$ cat src/rtl/uvmt_cv32e40x_obi_resp_pkg.sv
`default_nettype none
// ============================================================================
// Module  : uvmt_cv32e40x_obi_resp_pkg
// Brief   : Shared types and helpers for the OBI instruction responder.
// Revision: 1.0 - initial release
// ============================================================================
package uvmt_cv32e40x_obi_resp_pkg;

    localparam int unsigned ENTRY_TIMER_W = 8;   // supports RVALID_LATENCY up to 256
    localparam int unsigned ENTRY_DATA_W  = 32;
    localparam int unsigned ENTRY_ADDR_W  = 32;

    typedef struct packed {
        logic                     err;
        logic [ENTRY_TIMER_W-1:0] timer;
        logic [ENTRY_DATA_W-1:0]  data;
    } resp_entry_t;

    // An inverted window (lo > hi) can never match, so it is naturally empty.
    function automatic logic f_in_err_window(
        input logic                    en,
        input logic [ENTRY_ADDR_W-1:0] addr,
        input logic [ENTRY_ADDR_W-1:0] lo,
        input logic [ENTRY_ADDR_W-1:0] hi
    );
        return en && (addr >= lo) && (addr <= hi);
    endfunction

endpackage
`default_nettype wire

$ cat src/rtl/uvmt_cv32e40x_obi_resp_fifo.sv
`default_nettype none
// ============================================================================
// Module  : uvmt_cv32e40x_obi_resp_fifo
// Brief   : Circular response buffer with per-entry latency timers.
// Revision: 1.0 - initial release
// ============================================================================
module uvmt_cv32e40x_obi_resp_fifo
    import uvmt_cv32e40x_obi_resp_pkg::*;
#(
    parameter int DEPTH   = 2,
    parameter int LATENCY = 2,
    parameter int CNT_W   = $clog2(DEPTH + 1)
) (
    input  logic                    clk,
    input  logic                    rst,
    input  logic                    i_push,
    input  logic                    i_push_err,
    input  logic [ENTRY_DATA_W-1:0] i_cap_data,
    input  logic                    i_pop,
    output logic                    o_fire,
    output logic                    o_fire_err,
    output logic [ENTRY_DATA_W-1:0] o_fire_data,
    output logic                    o_full,
    output logic                    o_empty,
    output logic [CNT_W-1:0]        o_count
);

    localparam int c_IDX_W = (DEPTH > 1) ? $clog2(DEPTH) : 1;

    resp_entry_t          r_mem [DEPTH];
    logic [DEPTH-1:0]     r_valid;
    logic [c_IDX_W-1:0]   r_rd_ptr;
    logic [c_IDX_W-1:0]   r_wr_ptr;
    logic [c_IDX_W-1:0]   r_cap_idx;
    logic                 r_cap_en;
    logic [CNT_W-1:0]     r_count;

    logic [c_IDX_W-1:0]   w_cand;
    logic                 w_cand_ok;
    logic                 w_bypass;

    function automatic logic [c_IDX_W-1:0] f_next(input logic [c_IDX_W-1:0] p);
        return (p == c_IDX_W'(DEPTH - 1)) ? '0 : p + c_IDX_W'(1);
    endfunction

    // The head is still present during its own response cycle, so the next
    // entry to fire is the one behind it whenever a pop is in progress.
    always_comb begin
        w_cand      = i_pop ? f_next(r_rd_ptr) : r_rd_ptr;
        w_cand_ok   = r_valid[w_cand] && !(i_pop && (w_cand == r_rd_ptr));
        o_fire      = w_cand_ok && (r_mem[w_cand].timer == ENTRY_TIMER_W'(1));
        o_fire_err  = r_mem[w_cand].err;
        w_bypass    = r_cap_en && (w_cand == r_cap_idx);
        o_fire_data = r_mem[w_cand].data;
        if (w_bypass) begin
            o_fire_data = r_mem[w_cand].err ? '0 : i_cap_data;
        end
    end

    assign o_full  = (r_count == CNT_W'(DEPTH));
    assign o_empty = (r_count == '0);
    assign o_count = r_count;

    always_ff @(posedge clk) begin
        if (rst) begin
            for (int i = 0; i < DEPTH; i++) begin
                r_mem[i] <= '0;
            end
            r_valid   <= '0;
            r_rd_ptr  <= '0;
            r_wr_ptr  <= '0;
            r_cap_idx <= '0;
            r_cap_en  <= 1'b0;
            r_count   <= '0;
        end else begin
            for (int i = 0; i < DEPTH; i++) begin
                if (r_valid[i] && (r_mem[i].timer != '0)) begin
                    r_mem[i].timer <= r_mem[i].timer - ENTRY_TIMER_W'(1);
                end
            end
            if (r_cap_en) begin
                r_mem[r_cap_idx].data <= r_mem[r_cap_idx].err ? '0 : i_cap_data;
            end
            if (i_pop) begin
                r_valid[r_rd_ptr] <= 1'b0;
                r_rd_ptr          <= f_next(r_rd_ptr);
            end
            // A push into the slot being popped this cycle must win.
            if (i_push) begin
                r_mem[r_wr_ptr].err   <= i_push_err;
                r_mem[r_wr_ptr].timer <= ENTRY_TIMER_W'(LATENCY - 1);
                r_mem[r_wr_ptr].data  <= '0;
                r_valid[r_wr_ptr]     <= 1'b1;
                r_wr_ptr              <= f_next(r_wr_ptr);
                r_cap_idx             <= r_wr_ptr;
            end
            r_cap_en <= i_push;
            case ({i_push, i_pop})
                2'b10:   r_count <= r_count + CNT_W'(1);
                2'b01:   r_count <= r_count - CNT_W'(1);
                default: r_count <= r_count;
            endcase
        end
    end

endmodule
`default_nettype wire

$ cat src/rtl/uvmt_cv32e40x_obi_instr_responder.sv
`default_nettype none
// ============================================================================
// Module  : uvmt_cv32e40x_obi_instr_responder
// Brief   : OBI instruction-fetch slave: grant, memory read, timed responses.
// Revision: 1.0 - initial release
// ============================================================================
module uvmt_cv32e40x_obi_instr_responder
    import uvmt_cv32e40x_obi_resp_pkg::*;
#(
    parameter int ADDR_WIDTH      = 32,
    parameter int DATA_WIDTH      = 32,
    parameter int MAX_OUTSTANDING = 2,
    parameter int RVALID_LATENCY  = 2
) (
    input  logic                               clk_i,
    input  logic                               rst_i,
    input  logic                               req_i,
    output logic                               gnt_o,
    input  logic [ADDR_WIDTH-1:0]              addr_i,
    input  logic [2:0]                         prot_i,
    input  logic                               dbg_i,
    input  logic [1:0]                         memtype_i,
    output logic                               rvalid_o,
    output logic [DATA_WIDTH-1:0]              rdata_o,
    output logic                               err_o,
    input  logic                               gnt_stall_i,
    input  logic                               err_en_i,
    input  logic [ADDR_WIDTH-1:0]              err_addr_lo_i,
    input  logic [ADDR_WIDTH-1:0]              err_addr_hi_i,
    output logic                               mem_req_o,
    output logic [ADDR_WIDTH-3:0]              mem_addr_o,
    input  logic [DATA_WIDTH-1:0]              mem_rdata_i,
    output logic [$clog2(MAX_OUTSTANDING+1)-1:0] outstanding_o,
    output logic                               proto_err_o
);

    localparam int c_CNT_W = $clog2(MAX_OUTSTANDING + 1);

    logic                    w_full;
    logic                    w_empty;
    logic                    w_fire;
    logic                    w_fire_err;
    logic [ENTRY_DATA_W-1:0] w_fire_data;
    logic                    w_accept;
    logic                    w_push_err;
    logic                    w_pop;
    logic                    w_changed;

    logic                    r_rvalid;
    logic [DATA_WIDTH-1:0]   r_rdata;
    logic                    r_err;

    logic                    r_pend;
    logic [ADDR_WIDTH-1:0]   r_addr;
    logic [2:0]              r_prot;
    logic                    r_dbg;
    logic [1:0]              r_memtype;
    logic                    r_proto_err;

    // A slot freed by this cycle's response can be reused immediately.
    assign gnt_o    = req_i & ~gnt_stall_i & ~rst_i & (~w_full | r_rvalid);
    assign w_accept = req_i & gnt_o;
    assign w_pop    = r_rvalid & ~w_empty;

    assign w_push_err = f_in_err_window(err_en_i,
                                        ENTRY_ADDR_W'(addr_i),
                                        ENTRY_ADDR_W'(err_addr_lo_i),
                                        ENTRY_ADDR_W'(err_addr_hi_i));

    assign mem_req_o  = w_accept;
    assign mem_addr_o = addr_i[ADDR_WIDTH-1:2];

    uvmt_cv32e40x_obi_resp_fifo #(
        .DEPTH   (MAX_OUTSTANDING),
        .LATENCY (RVALID_LATENCY),
        .CNT_W   (c_CNT_W)
    ) u_fifo (
        .clk         (clk_i),
        .rst         (rst_i),
        .i_push      (w_accept),
        .i_push_err  (w_push_err),
        .i_cap_data  (ENTRY_DATA_W'(mem_rdata_i)),
        .i_pop       (w_pop),
        .o_fire      (w_fire),
        .o_fire_err  (w_fire_err),
        .o_fire_data (w_fire_data),
        .o_full      (w_full),
        .o_empty     (w_empty),
        .o_count     (outstanding_o)
    );

    always_ff @(posedge clk_i) begin
        if (rst_i) begin
            r_rvalid <= 1'b0;
            r_rdata  <= '0;
            r_err    <= 1'b0;
        end else begin
            r_rvalid <= w_fire;
            r_rdata  <= w_fire ? DATA_WIDTH'(w_fire_data) : '0;
            r_err    <= w_fire & w_fire_err;
        end
    end

    assign rvalid_o = r_rvalid;
    assign rdata_o  = r_rdata;
    assign err_o    = r_err;

    // An ungranted request must be held with stable attributes next cycle.
    assign w_changed = (addr_i != r_addr) | (prot_i != r_prot) |
                       (dbg_i != r_dbg) | (memtype_i != r_memtype);

    always_ff @(posedge clk_i) begin
        if (rst_i) begin
            r_pend      <= 1'b0;
            r_addr      <= '0;
            r_prot      <= '0;
            r_dbg       <= 1'b0;
            r_memtype   <= '0;
            r_proto_err <= 1'b0;
        end else begin
            r_pend    <= req_i & ~gnt_o;
            r_addr    <= addr_i;
            r_prot    <= prot_i;
            r_dbg     <= dbg_i;
            r_memtype <= memtype_i;
            if (r_pend & (~req_i | w_changed)) begin
                r_proto_err <= 1'b1;
            end
        end
    end

    assign proto_err_o = r_proto_err;

endmodule
`default_nettype wire

$ cat config.mk
export PLATFORM = ihp-sg13g2
export DESIGN_NAME = uvmt_cv32e40x_obi_instr_responder
export DESIGN_NICKNAME = d
export VERILOG_FILES = /design/src/rtl/uvmt_cv32e40x_obi_resp_pkg.sv /design/src/rtl/uvmt_cv32e40x_obi_resp_fifo.sv /design/src/rtl/uvmt_cv32e40x_obi_instr_responder.sv
export SDC_FILE = /design/constraint.sdc
export NUM_CORES = 1
export LEC_CHECK = 0
export BUFFER_PORTS_ARGS = -buffer_cell sg13g2_buf_2
export CORE_MARGIN = 20
export CORE_UTILIZATION = 56
export CTS_CLUSTER_DIAMETER = 150
export DETAILED_ROUTE_END_ITERATION = 12
export PLACE_DENSITY = 0.86
export SLEW_MARGIN = 15
export SYNTH_ARGS = -nofsm -noshare
export SYNTH_HDL_FRONTEND = slang
export SYNTH_SLANG_ARGS = --single-unit
$ cat constraint.sdc
create_clock -name clk_i -period 1.8 [get_ports clk_i]
set_clock_uncertainty 0.2 [all_clocks]
set_input_delay 0.18 -clock clk_i [delete_from_list [all_inputs] [get_ports clk_i]]
set_output_delay 0.18 -clock clk_i [all_outputs]
set_load 0.02 [all_outputs]
$ cat ihp-sg13g2_excerpts/config.mk
# From ihp-sg13g2/config.mk (excerpt)
# The design's config.mk overrides what is set with ?=.
export DONT_USE_CELLS += \
sg13g2_lgcp_1 \
sg13g2_sighold \
sg13g2_slgcp_1 \
sg13g2_dfrbp_2
export MIN_ROUTING_LAYER    ?= Metal2
export MAX_ROUTING_LAYER    ?= Metal5
$ cat ihp-sg13g2_excerpts/tech.lef
# From ihp-sg13g2/lef/sg13g2_tech.lef (excerpt)
LAYER Metal1
  TYPE ROUTING ;
  DIRECTION HORIZONTAL ;
  PITCH 0.42 ;
  WIDTH 0.16 ;
END Metal1
LAYER Metal2
  TYPE ROUTING ;
  DIRECTION VERTICAL ;
  PITCH 0.48 ;
  WIDTH 0.20 ;
END Metal2
LAYER Metal3
  TYPE ROUTING ;
  DIRECTION HORIZONTAL ;
  PITCH 0.42 ;
  WIDTH 0.20 ;
END Metal3
LAYER Metal4
  TYPE ROUTING ;
  DIRECTION VERTICAL ;
  PITCH 0.48 ;
  WIDTH 0.20 ;
END Metal4
LAYER Metal5
  TYPE ROUTING ;
  DIRECTION HORIZONTAL ;
  PITCH 0.42 ;
  WIDTH 0.20 ;
END Metal5
# From ihp-sg13g2/lef/sg13g2_stdcell.lef (excerpt)
SITE CoreSite
  CLASS CORE ;
  SIZE 0.48 BY 3.78 ;
END CoreSite
$ cat ihp-sg13g2_excerpts/setRC.tcl
# From ihp-sg13g2/setRC.tcl (excerpt)
# kohm/um and pF/um, for estimates until the routed wires are extracted.
set_layer_rc -layer Metal2 -resistance 2.53519E-03 -capacitance 1.69121E-04
set_layer_rc -layer Metal3 -resistance 1.54329E-03 -capacitance 1.82832E-04
set_layer_rc -layer Metal4 -resistance 6.31424E-04 -capacitance 1.66454E-04
set_layer_rc -layer Metal5 -resistance 6.84051E-04 -capacitance 8.57431E-05
set_wire_rc -signal -resistance 2.07259E-03 -capacitance 1.73072E-04
set_wire_rc -clock -resistance 2.48603E-03 -capacitance 1.44812E-04
$ cat ihp-sg13g2_excerpts/cells.lib
/* Parts of the Liberty data used for synthesis and timing (excerpt, values as in the source). It
   holds, for a selection of cell families, the type with the most instances after synthesis (run
   1). It also covers part of the worst setup path after layout (run 1). Some of that path's arcs
   have their delay table, with only the index points near the path's slews and loads. Further
   tables are examples, with their first few index points only. Other cells, attributes and tables
   are omitted. */
/* ihp-sg13g2/lib/sg13g2_stdcell_typ_1p20V_25C.lib */
library (sg13g2_stdcell_typ_1p20V_25C) {
  delay_model : table_lookup;
  capacitive_load_unit (1,pf);
  leakage_power_unit : "1pW";
  time_unit : "1ns";
  voltage_unit : "1V";
  nom_temperature : 25;
  nom_voltage : 1.2;
  operating_conditions (sg13g2_stdcell_typ_1p20V_25C) {
    process : 1;
    temperature : 25;
    voltage : 1.2;
  }
  power_lut_template (POWER_7x7ds1) {
    variable_1 : input_transition_time;
    variable_2 : total_output_net_capacitance;
  }
  lu_table_template (TIMING_DELAY_7x7ds1) {
    variable_1 : input_net_transition;
    variable_2 : total_output_net_capacitance;
  }
  power_lut_template (passive_POWER_7x1ds1) {
    variable_1 : input_transition_time;
  }
  cell (sg13g2_a22oi_1) {
    area : 10.8486;
    cell_leakage_power : 138.865;
    pin (Y) {
      direction : "output";
      function : "!((A1*A2)+(B1*B2))";
    }
    pin (A1) {
      direction : "input";
      capacitance : 0.00310361;
    }
    pin (A2) {
      direction : "input";
      capacitance : 0.00309569;
    }
    pin (B1) {
      direction : "input";
      capacitance : 0.00303787;
    }
    pin (B2) {
      direction : "input";
      capacitance : 0.00301539;
    }
  }
  cell (sg13g2_and2_2) {
    area : 10.8864;
    pin (X) {
      direction : "output";
      function : "(A*B)";
      timing () {
        related_pin : "A";
        timing_sense : positive_unate;
        timing_type : combinational;
        cell_rise (TIMING_DELAY_7x7ds1) {
          index_1 ("0.0966, 0.174, 0.3294");
          index_2 ("0.001, 0.0468");
          values ( \
            "0.118442, 0.19711", \
            "0.144467, 0.225039", \
            "0.182449, 0.26686" \
          );
        }
      }
    }
    pin (A) {
      direction : "input";
      capacitance : 0.00253864;
    }
    pin (B) {
      direction : "input";
      capacitance : 0.00255322;
    }
  }
  cell (sg13g2_buf_4) {
    area : 14.5152;
    pin (X) {
      direction : "output";
      function : "A";
      timing () {
        related_pin : "A";
        timing_sense : positive_unate;
        timing_type : combinational;
        cell_rise (TIMING_DELAY_7x7ds1) {
          index_1 ("0.0966, 0.174, 0.3294");
          index_2 ("0.001, 0.0936");
          values ( \
            "0.112562, 0.189354", \
            "0.142069, 0.221334", \
            "0.186016, 0.270647" \
          );
        }
      }
    }
    pin (A) {
      direction : "input";
      capacitance : 0.00370215;
    }
  }
  cell (sg13g2_dfrbpq_1) {
    area : 48.9888;
    cell_leakage_power : 510.516;
    pin (Q) {
      direction : "output";
      function : "IQ";
      timing () {
        related_pin : "CLK";
        timing_sense : non_unate;
        timing_type : rising_edge;
        cell_fall (TIMING_DELAY_7x7ds1) {
          index_1 ("0.0186, 0.0966");
          index_2 ("0.001, 0.0234, 0.039");
          values ( \
            "0.154285, 0.209118, 0.243731", \
            "0.191894, 0.246853, 0.281603" \
          );
        }
      }
    }
    pin (CLK) {
      direction : "input";
      capacitance : 0.00276968;
      internal_power () {
        rise_power (passive_POWER_7x1ds1) {
          index_1 ("0.0186, 0.0966, 0.174");
          values ( \
            "0.0110468, 0.0106605, 0.0106869" \
          );
        }
      }
    }
    pin (D) {
      direction : "input";
      capacitance : 0.00141962;
    }
    pin (RESET_B) {
      direction : "input";
      capacitance : 0.00508666;
    }
    ff (IQ,IQN) {
      clear : "RESET_B'";
      clocked_on : "CLK";
      next_state : "D";
    }
  }
  cell (sg13g2_nor2_1) {
    area : 7.2576;
    cell_leakage_power : 82.9235;
    pin (Y) {
      direction : "output";
      function : "!(A+B)";
      timing () {
        related_pin : "A";
        timing_sense : negative_unate;
        timing_type : combinational;
        cell_fall (TIMING_DELAY_7x7ds1) {
          index_1 ("0.174, 0.3294");
          index_2 ("0.001, 0.0234, 0.039");
          values ( \
            "0.0665129, 0.158645, 0.202051", \
            "0.0866908, 0.21205, 0.267323" \
          );
        }
      }
      internal_power () {
        related_pin : "B";
        rise_power (POWER_7x7ds1) {
          index_1 ("0.0186, 0.0966");
          index_2 ("0.001, 0.0234");
          values ( \
            "0.00214703, 0.00254861", \
            "0.00206685, 0.00230515" \
          );
        }
      }
    }
    pin (A) {
      direction : "input";
      capacitance : 0.00304068;
    }
    pin (B) {
      direction : "input";
      capacitance : 0.00291906;
    }
  }
  cell (sg13g2_xnor2_1) {
    area : 14.5152;
    pin (Y) {
      direction : "output";
      function : "!(A^B)";
      timing () {
        related_pin : "A";
        timing_sense : non_unate;
        timing_type : combinational;
        cell_rise (TIMING_DELAY_7x7ds1) {
          index_1 ("0.174, 0.3294");
          index_2 ("0.001, 0.0234");
          values ( \
            "0.0990472, 0.246367", \
            "0.12188, 0.295512" \
          );
        }
      }
    }
    pin (A) {
      direction : "input";
      capacitance : 0.00562179;
    }
    pin (B) {
      direction : "input";
      capacitance : 0.00508831;
    }
  }
}
* Use of the excerpt's cells after synthesis (run 1) *
cells by type
  cell                           number  total area (µm²)
  dfrbpq_1                       165     8,083.2
  nor2_1                         149     1,081.4
  a22oi_1                        72      781.1
  xnor2_1                        62      899.9
  buf_4                          9       130.6
  types not in the excerpt (32)  533     5,737.1
  all cells                      990     16,713.3

* Cell delays on the worst setup path of the routed design (run 1) *
With extracted wires. A load is pins plus wire; the timer also models wire resistance, so a delay can differ from the table's value at that load.

start of the path
  path kind = register -> register
  launch clock arrival = 0.3666 ns

arc by arc
  cell      pins    transitions  wire delay to the input (ns)  input transition (ns)  load capacitance (pF)  arc delay (ns)
  dfrbpq_1  CLK->Q  rise->fall   0.0000                        0.0296                 0.0133                 0.1896
  o21ai_1   A1->Y   fall->rise   0.0002                        0.0490                 0.0152                 0.1782
  xnor2_1   A->Y    rise->rise   0.0003                        0.1789                 0.0190                 0.2185
  buf_4     A->X    rise->rise   0.0004                        0.1902                 0.0281                 0.1698
  xnor2_1   B->Y    rise->rise   0.0004                        0.0501                 0.0135                 0.1346
  and2_2    A->X    rise->rise   0.0002                        0.1427                 0.0318                 0.1874
  buf_1     A->X    rise->rise   0.0005                        0.0822                 0.0460                 0.2054
  nor2_1    A->Y    rise->fall   0.0004                        0.1920                 0.0140                 0.1242
  nor3_2    C->Y    fall->rise   0.0002                        0.0861                 0.0070                 0.0941

end of the path
  arrival = 1.8711 ns
  required time = 1.8415 ns
  setup slack = -0.0296 ns

==> impl_metrics.ini, run 1 <==
[outcome]
status = complete, but fails checks
violations = max-fanout violations, negative setup slack

[place]
dp_hpwl_mm = 28.0
port_buffers = 207
gp_congestion = 0.627
post-place-cells = 1336

[route]
route.detailed.drc = 0
drt-initial-drc-count = 747
wl_per_cell_um = 29.9
viasPerCell = 6.16
wl_mm = 44.4
ant_nets = 0
first_pass_iters = 5
num_vias = 9161

[floorplanning]
ios = 208
start_util_pct = 58.3
dieHeight_um = 213
tapCellCount = 0
core_region_area_um2 = 28700
rows = 44
die_area_um2 = 45300
die_x_um = 213

[worst_hold_path]
hold_path_depth = 4
worstHoldStart = addr_i[26]
hold_class = in2reg
whs_endpoint = r_addr[26]

[clocking]
cts_buffer_depth = 3
cts_made_buffers = 49
clk_latency_ns = 0.38
cts_sinks = 165
cts-root-buf = buf_8
cts-htree-levels = 5
clk_pin_slew_ns = 0.03
cts_tree = built

[finish]
fill_cells = 979
drive_gt1_share_pct = 24.8
final_cells = 1486
finalNetCount = 1622
antenna_cells_inserted = 0
area_growth_syn_to_layout_pct = 35.1

[worst_setup_path]
cp-end-kind = flip-flop
worstSetupPathType = reg2reg
ff2ff_path_depth = 8
reg2reg_slack_ns = -0.03
reg2reg_to = rdata_o[13]
critPathLaunchType = flip-flop
worstReg2RegStart = u_fifo.o_count[0]
critPathMaxFanout = 8
crit_arrival_ns = 1.87
critPathRequiredTime_ns = 1.84

[global_route]
grt_overflow = 0
antenna_found_initial = 0
grt_pass1_wl_mm = 64.5
first_global_vias = 9000
grt_max_degree = 17
grt_usage_pct = 12.4

[sta]
min_period_ns = 1.83
rsz0062_at_grt = true
hold_violations = 0
worst_slack_ns = -0.0296
fin_crit_sh_pct = 102
max_freq_mhz = 547
finalSetupViolCount = 6
slew_violations = 0
worst_pin_slew_ns = 0.506
slew_headroom_pct = 79.8
fanout_violations = 1
timing.hold.ws_ns = 0.0244
tns_ns = -0.0543

[yosys]
syn_area_um2 = 16700
synthCells = 990
yosysWarnings = 1
ys_ff_latch = 165
synth_cell_types = 37
yosysSeqAreaShare_pct = 48.4
avgSynthCellArea_um2 = 16.9

[power]
power_density_nw_per_um2 = 437
p_leak_uw = 0.593
power_uw = 9860
peakVddDrop_mv = 6.42

[flow_run]
drv_cap = 0
==> flip-flops by register name, indices dropped and copies added, names as in the netlist, 2 cells and up, named ones only <==
name and count:
u_fifo.r_mem 82, r_addr 32, rdata_o 32, r_prot 3, r_memtype 2, u_fifo.o_count 2
u_fifo.r_valid 2
==> layout make-up <==
type                    instances  area [µm²]  area share (%)
flip-flops and latches        165        8090            35.8
multi-input cells             676        7420            32.9
repair buffers                382        4100            18.2
clock buffers                  49        1500            6.66
tie cells                     165        1200            5.30
inverters                      44         245            1.08
clock inverters                 5        27.2           0.121
==> timing repair <==
action	4_1_cts	5_1_grt
setup endpoints to repair	0	31
hold endpoints to repair	152	0
resized for setup	0	34
hold buffers	74	0
setup buffers	0	22
==> logic make-up (layout without fill, tap and decap cells) <==
logic type      Yosys count  count (layout)  synth area share (%)
xor+xnor                 87              87                  7.56
mux                      33              33                  3.58
flops                   165             165                  48.4
simple gates            370             370                  20.5
other cells               1             165                0.0434
compound gates          186             186                  12.3
buf+inv                 148             480                  7.63
==> report_power, final <==
part | switching, µW | total [µW] | internal [µW]
logic | 474 | 868 | 394
clock network | 1260 | 3900 | 2640
registers | 30.1 | 5090 | 5060
==> placed cells by master, fill, tap and decap left out, types with 33 or more instances in the layout <==
master,count
o21ai_1,35
xnor2_1,62
a22oi_1,72
dlygate4sd3_1,71
buf_2,217
mux2_1,33
buf_8,43
nor2b_1,53
dfrbpq_1,163
nor2_1,147
buf_1,71
tiehi,165
inv_1,46
==> layer usage <==
metal	GRT usage [%]	up-vias	wire [µm]
Metal1	-	4300	-
Metal2	32.8	4295	23200
Metal3	17.5	562	17500
Metal4	1.18	4	3710
Metal5	0	-	12
==> metrics by stage <==
step	setup WS (ns)	instance area, µm²	utilization, %
after detailed placement	-0.0664	19500	68.0
after global routing	-0.0617	22600	78.8
after CTS	0.0168	22200	77.6
after global placement	0.00920	19500	68.0
after floorplan	0.186	17900	-
final	-0.0296	22600	78.8
==> cell usage after synthesis (all sizes together) <==
library cell / n / share of area (%)
a21o: 7 / 0.53
a21oi: 62 / 4.3
a221oi: 10 / 0.87
a22oi: 72 / 4.7
and2: 5 / 0.27
and3: 4 / 0.30
and4: 3 / 0.26
buf: 104 / 6.2
dfrbpq: 165 / 48
inv: 44 / 1.4
mux2: 33 / 3.6
nand2: 25 / 1.1
nand2b: 33 / 1.8
nand3: 4 / 0.22
nand3b: 1 / 0.076
nand4: 19 / 1.2
nor2: 150 / 6.5
nor2b: 53 / 2.9
nor3: 54 / 4.3
nor4: 16 / 1.3
o21ai: 35 / 1.9
or2: 1 / 0.054
or3: 1 / 0.076
or4: 1 / 0.087
tiehi: 1 / 0.043
xnor2: 62 / 5.4
xor2: 25 / 2.2
==> worst max-delay path, cell delays in order (launching register included) <==
cell and delay (ns):
dfrbpq_1 0.19, o21ai_1 0.18, xnor2_1 0.22, buf_4 0.17
xnor2_1 0.13, and2_2 0.19, buf_1 0.21, nor2_1 0.12
nor3_2 0.09
==> worst max path at each step <==
| stage | startpoint | end |
|---|---|---|
| after floorplan | u_fifo.o_count[1] | rdata_o[10] |
| after global placement | addr_i[28] | u_fifo.r_mem[1][40] |
| after detailed placement | addr_i[28] | u_fifo.r_mem[1][40] |
| after CTS | rst_i | gnt_o |
| after global routing | addr_i[25] | u_fifo.r_mem[1][40] |
| final | u_fifo.o_count[0] | rdata_o[13] |
Power figures use the tool's default switching activity.
==> run 2: changes to the inputs <==
Settings changed: CAP_MARGIN set to 20, CORE_MARGIN 20 to 25.
==> run 2 against run 1 <==
Largest power group unchanged. The run ends with max-fanout violations unresolved. Largest cell class unchanged. Critical endpoint is now u_fifo.r_mem[1][40]. First-iteration DRC count shrank 7.4%. Total power shrank 0.59%. Die area grew 9.6%. Final cell count shrank 0.94%. Combinational power shrank 4.5%. Critical path type is now in2reg. Sequential power is essentially flat. Via count shrank 4.5%. Register-to-register slack gained 0.13 ns. Global-route usage shrank 1.1 points.
==> impl_metrics.ini, run 2 (synthesis results as in run 1) <==
[place]
dp_hpwl_mm = 29.0
dpl_cell_area_um2 = 19400
port_buffers = 207
gp_congestion = 0.602
post-place-cells = 1339

[finish]
antenna_cells_inserted = 0
final_cell_mix = buf_2, dfrbpq_1, tiehi, nor2_1, dlygate4sd3_1
multi_input_area_um2 = 7400
area_growth_syn_to_layout_pct = 33.1
finalNetCount = 1608
seq_area_um2 = 8080
final_common_cell = buf_2
drive_gt1_share_pct = 23.6
fill_cells = 1125
layout.cell_area.non_filler_um2 = 22200
postLayoutCoreUtil_pct = 75.9
top_register = u_fifo.r_mem
largest_reg_flops = 82
final_cells = 1472

[clocking]
cts_sinks = 165
clk_latency_ns = 0.37
cts-root-buf = buf_8
clk_pin_slew_ns = 0.02
cts-htree-levels = 5
cts_made_buffers = 49
cts_tree = built
cts_buffer_depth = 3

[worst_setup_path]
cp_top_family = simple AND/OR/NAND/NOR gates
worstReg2RegStart = u_fifo.o_count[1]
max_stage_delay_ns = 0.38
crit_arrival_ns = 1.78
cp-end-kind = flip-flop
crit_start = addr_i[21]
worstPathCellList = dlygate4sd3_1 -> buf_2 -> xnor2_1 -> nand4_1 -> nor4_2 -> and4_1 -> nand3_1 -> a22oi_1 -> a21o_1
crit_buf_inv = 2
worstSetupPathType = in2reg
slowest_stage = dlygate4sd3_1
critPathLaunchType = primary input
critPathRequiredTime_ns = 1.85
critPathMaxFanout = 5

[power]
peakVddDrop_mv = 6.96
power_density_nw_per_um2 = 441
p_leak_uw = 0.634

[route]
ant_nets = 0
wl_per_cell_um = 28.7
first_pass_iters = 4
num_vias = 8751
drt-initial-drc-count = 692
wl_mm = 42.3
route.detailed.drc = 0
viasPerCell = 5.94

[sta]
fanout_violations = 1
finalSetupViolCount = 0
fin_crit_sh_pct = 96.2
hold_violations = 0
worst_pin_slew_ns = 0.470
slew_violations = 0
min_period_ns = 1.73
tns_ns = 0
max_freq_mhz = 577
slew_headroom_pct = 81.3
timing.hold.ws_ns = 0.0722

[floorplanning]
core_region_area_um2 = 29300
ios = 208
die_area_um2 = 49600
dieHeight_um = 223
start_util_pct = 57.0
tapCellCount = 0
die_x_um = 223
rows = 45

[global_route]
grt_max_degree = 17
antenna_found_initial = 0
first_global_vias = 8738
grt_pass1_wl_mm = 63.5
grt_usage_pct = 11.3
grt_overflow = 0

[outcome]
status = complete, but fails checks
violations = max-fanout violations

[flow_run]
drv_cap = 0

[worst_hold_path]
hold_class = in2reg
worstHoldStart = err_en_i
==> run 2: cell count changes in the layout (fill, tap and decap cells not counted), sizes merged <==
cell and delta:
buf -15, dlygate4sd3 +4, dlygate4sd2 -3
==> run 2: timing repair <==
item                                    CTS  global route
endpoints found under the setup margin    0            69
hold buffers                             75             0
hold endpoints to repair                142             0
gates resized for setup                   0            10
setup buffers                             0             4
==> run 2: worst paths after layout <==
kind / cells after the start / slack [ns] / end
setup / recovery: 9 / 0.07 / u_fifo.r_mem[1][40]
hold / removal: 5 / 0.07 / u_fifo.r_mem[0][40]
setup reg to reg: 10 / 0.10 / rdata_o[30]
hold reg to reg: 2 / 0.08 / u_fifo.r_mem[0][39]
==> run 2: through the flow <==
| step | total power (µW) | worst slack [ns] |
|---|---|---|
| 2_1_floorplan | 5560 | 0.186 |
| 3_3_place_gp | 5790 | -0.0452 |
| 3_5_place_dp | 5810 | -0.0684 |
| 4_1_cts | 9740 | 0.0289 |
| 5_1_grt | 10000 | -0.00370 |
| 6_report | 9800 | 0.0680 |
==> run 2: per-layer routing <==
layer   routed length, µm  GRT usage [%]
Metal5                 11              0
Metal4               3200           1.19
Metal3              16800           15.6
Metal2              22300           30.1
==> run 2: report_power, final <==
group	switching (µW)	internal, µW	total [µW]
registers	28.3	5060	5090
logic	453	376	829
clock network	1240	2640	3880
==> run 2: area by class of cell <==
class | count | area share [%]
repair buffers | 368 | 17.1
inverters | 44 | 1.08
clock buffers | 49 | 6.76
multi-input cells | 676 | 33.2
clock inverters | 5 | 0.122
tie cells | 165 | 5.38
flip-flops and latches | 165 | 36.3
==> run 2: worst min-delay path, cell delays in order <==
cell	delay, ns
buf_2	0.07
and4_1	0.08
nand3_1	0.04
a22oi_1	0.11
a21o_1	0.13
==> run 3: changes to the inputs <==
Settings changed: CORE_ASPECT_RATIO set to 1.5, CTS_BUF_LIST set to sg13g2_buf_8 sg13g2_buf_16.
==> run 3 against run 2 <==
The run still ends with max-fanout violations unresolved. Sequential share of layout area is 0.14 points lower. Wire length is 6.0% lower. Combinational power is 0.7% lower. Hold slack better by 0.010 ns. Global-route usage is 0.92 points lower. First-iteration DRC count is 12% lower. Clock power hardly changed.
==> impl_metrics.ini, run 3 (synthesis results as in run 1) <==
[clocking]
cts_made_buffers = 49
cts-root-buf = buf_8
cts_tree = built
cts_buffer_depth = 3
cts-htree-levels = 5
clk_pin_slew_ns = 0.03
cts_sinks = 165
clk_latency_ns = 0.37

[finish]
final_cell_mix = buf_2, dfrbpq_1, tiehi, nor2_1, dlygate4sd3_1
final_common_cell = buf_2
layout.cell_area.non_filler_um2 = 22300
largest_reg_flops = 82
drive_gt1_share_pct = 24.4
area_growth_syn_to_layout_pct = 33.6
finalNetCount = 1609
antenna_cells_inserted = 0
top_register = u_fifo.r_mem
final_cells = 1473
postLayoutCoreUtil_pct = 76.6

[sta]
slew_headroom_pct = 81.4
rsz0062_at_grt = true
fanout_violations = 1
max_freq_mhz = 581
slew_violations = 0
min_period_ns = 1.72
hold_violations = 0
worst_pin_slew_ns = 0.468
finalSetupViolCount = 0
fin_crit_sh_pct = 95.7

[floorplanning]
die_area_um2 = 50000
dieHeight_um = 262
start_util_pct = 57.4
tapCellCount = 0
rows = 55
core_region_area_um2 = 29100
die_x_um = 191
ios = 208

[worst_setup_path]
worstSetupPathType = in2reg
cp_common_cell = a221oi_1
crit_arrival_ns = 1.76
cp-end-kind = flip-flop
worstPathCellList = dlygate4sd3_1 -> buf_4 -> inv_2 -> a221oi_1 -> buf_1 -> nor4_2 -> nor2_1 -> a221oi_1 -> nand4_1 -> a22oi_1 -> a21o_1
critPathLaunchType = primary input
cp_top_family = buffers and inverters
max_stage_delay_ns = 0.37
slowest_stage = dlygate4sd3_1
critPathRequiredTime_ns = 1.84
critPathMaxFanout = 7
reg2reg_slack_ns = 0.12
crit_buf_inv = 4

[global_route]
grt_pass1_wl_mm = 59.1
first_global_vias = 8292
grt_overflow = 0
grt_max_degree = 17
antenna_found_initial = 0
grt_usage_pct = 10.4

[route]
wl_mm = 39.7
viasPerCell = 5.69
route.detailed.drc = 0
wl_per_cell_um = 27.0
first_pass_iters = 4
ant_nets = 0
drt-initial-drc-count = 608
num_vias = 8379

[place]
post-place-cells = 1338
gp_congestion = 0.594
dpl_cell_area_um2 = 19400
dp_hpwl_mm = 29.4
port_buffers = 207

[outcome]
status = complete, but fails checks
violations = max-fanout violations

[flow_run]
drv_cap = 0

[power]
p_leak_uw = 0.615
power_density_nw_per_um2 = 437
peakVddDrop_mv = 8.80

[worst_hold_path]
hold_class = reg2reg
run 3: cell types whose count changed in the layout (fill, tap and decap cells not counted), sizes merged:
cell	before	now
buf	342	344
dlygate4sd3	75	74
run 3: cell type report:
class | instances | area, µm²
Sequential cell | 165 | 8080
Multi-Input combinational cell | 676 | 7400
Fill cell | 1119 | 6810
Timing Repair Buffer | 369 | 3870
Clock buffer | 49 | 1500
Tie cell | 165 | 1200
Inverter | 44 | 243
Clock inverter | 5 | 27.2
run 3: worst reg2reg max path: stages, from the launching register on:
cell	delay [ns]
dfrbpq_1	0.17
o21ai_1	0.14
xnor2_1	0.24
buf_1	0.23
nor2_2	0.07
a21oi_2	0.07
buf_8	0.10
buf_2	0.16
a21oi_2	0.10
nor3_2	0.09
run 3: report_power, final:
group | switching [µW] | total, µW | internal [µW]
combinational | 440 | 823 | 383
sequential | 25.9 | 5080 | 5060
clock | 1210 | 3860 | 2640
total | 1680 | 9760 | 8080
run 3: worst paths after layout:
check | start | to | depth (start not counted)
setup / recovery | addr_i[26] | u_fifo.r_mem[1][40] | 11
hold / removal | u_fifo.r_mem[0][39] | u_fifo.r_mem[0][39] | 2
setup reg to reg | u_fifo.o_count[1] | rdata_o[10] | 9
hold reg to reg | u_fifo.r_mem[0][39] | u_fifo.r_mem[0][39] | 2
run 3: timing repair:
item | in CTS | in global routing
hold buffers | 74 | 0
endpoints found under the setup margin | 0 | 24
endpoints found under the hold margin | 146 | 0
resized for setup | 0 | 17
setup buffers | 0 | 7
run 3: layer usage:
metal / wire [µm] / vias to the layer above / global-route usage (%)
Metal1: - / 4274 / -
Metal2: 21600 / 3766 / 27.8
Metal3: 16000 / 335 / 14.6
Metal4: 2050 / 4 / 0.494
Metal5: 18 / - / 0
run 3: through the flow:
stage / power [µW] / worst slack (ns) / TNS, ns / hold WS, ns
6_report: 9760 / 0.0779 / 0 / 0.0825
5_1_grt: 10000 / -0.0200 / -0.0228 / 0.0509
4_1_cts: 9760 / 0.0166 / 0 / 0.0869
3_5_place_dp: 5810 / 0.00487 / 0 / 0.0786
3_3_place_gp: 5790 / 0.0695 / 0 / 0.0665
2_1_floorplan: 5560 / 0.186 / 0 / 0.0387
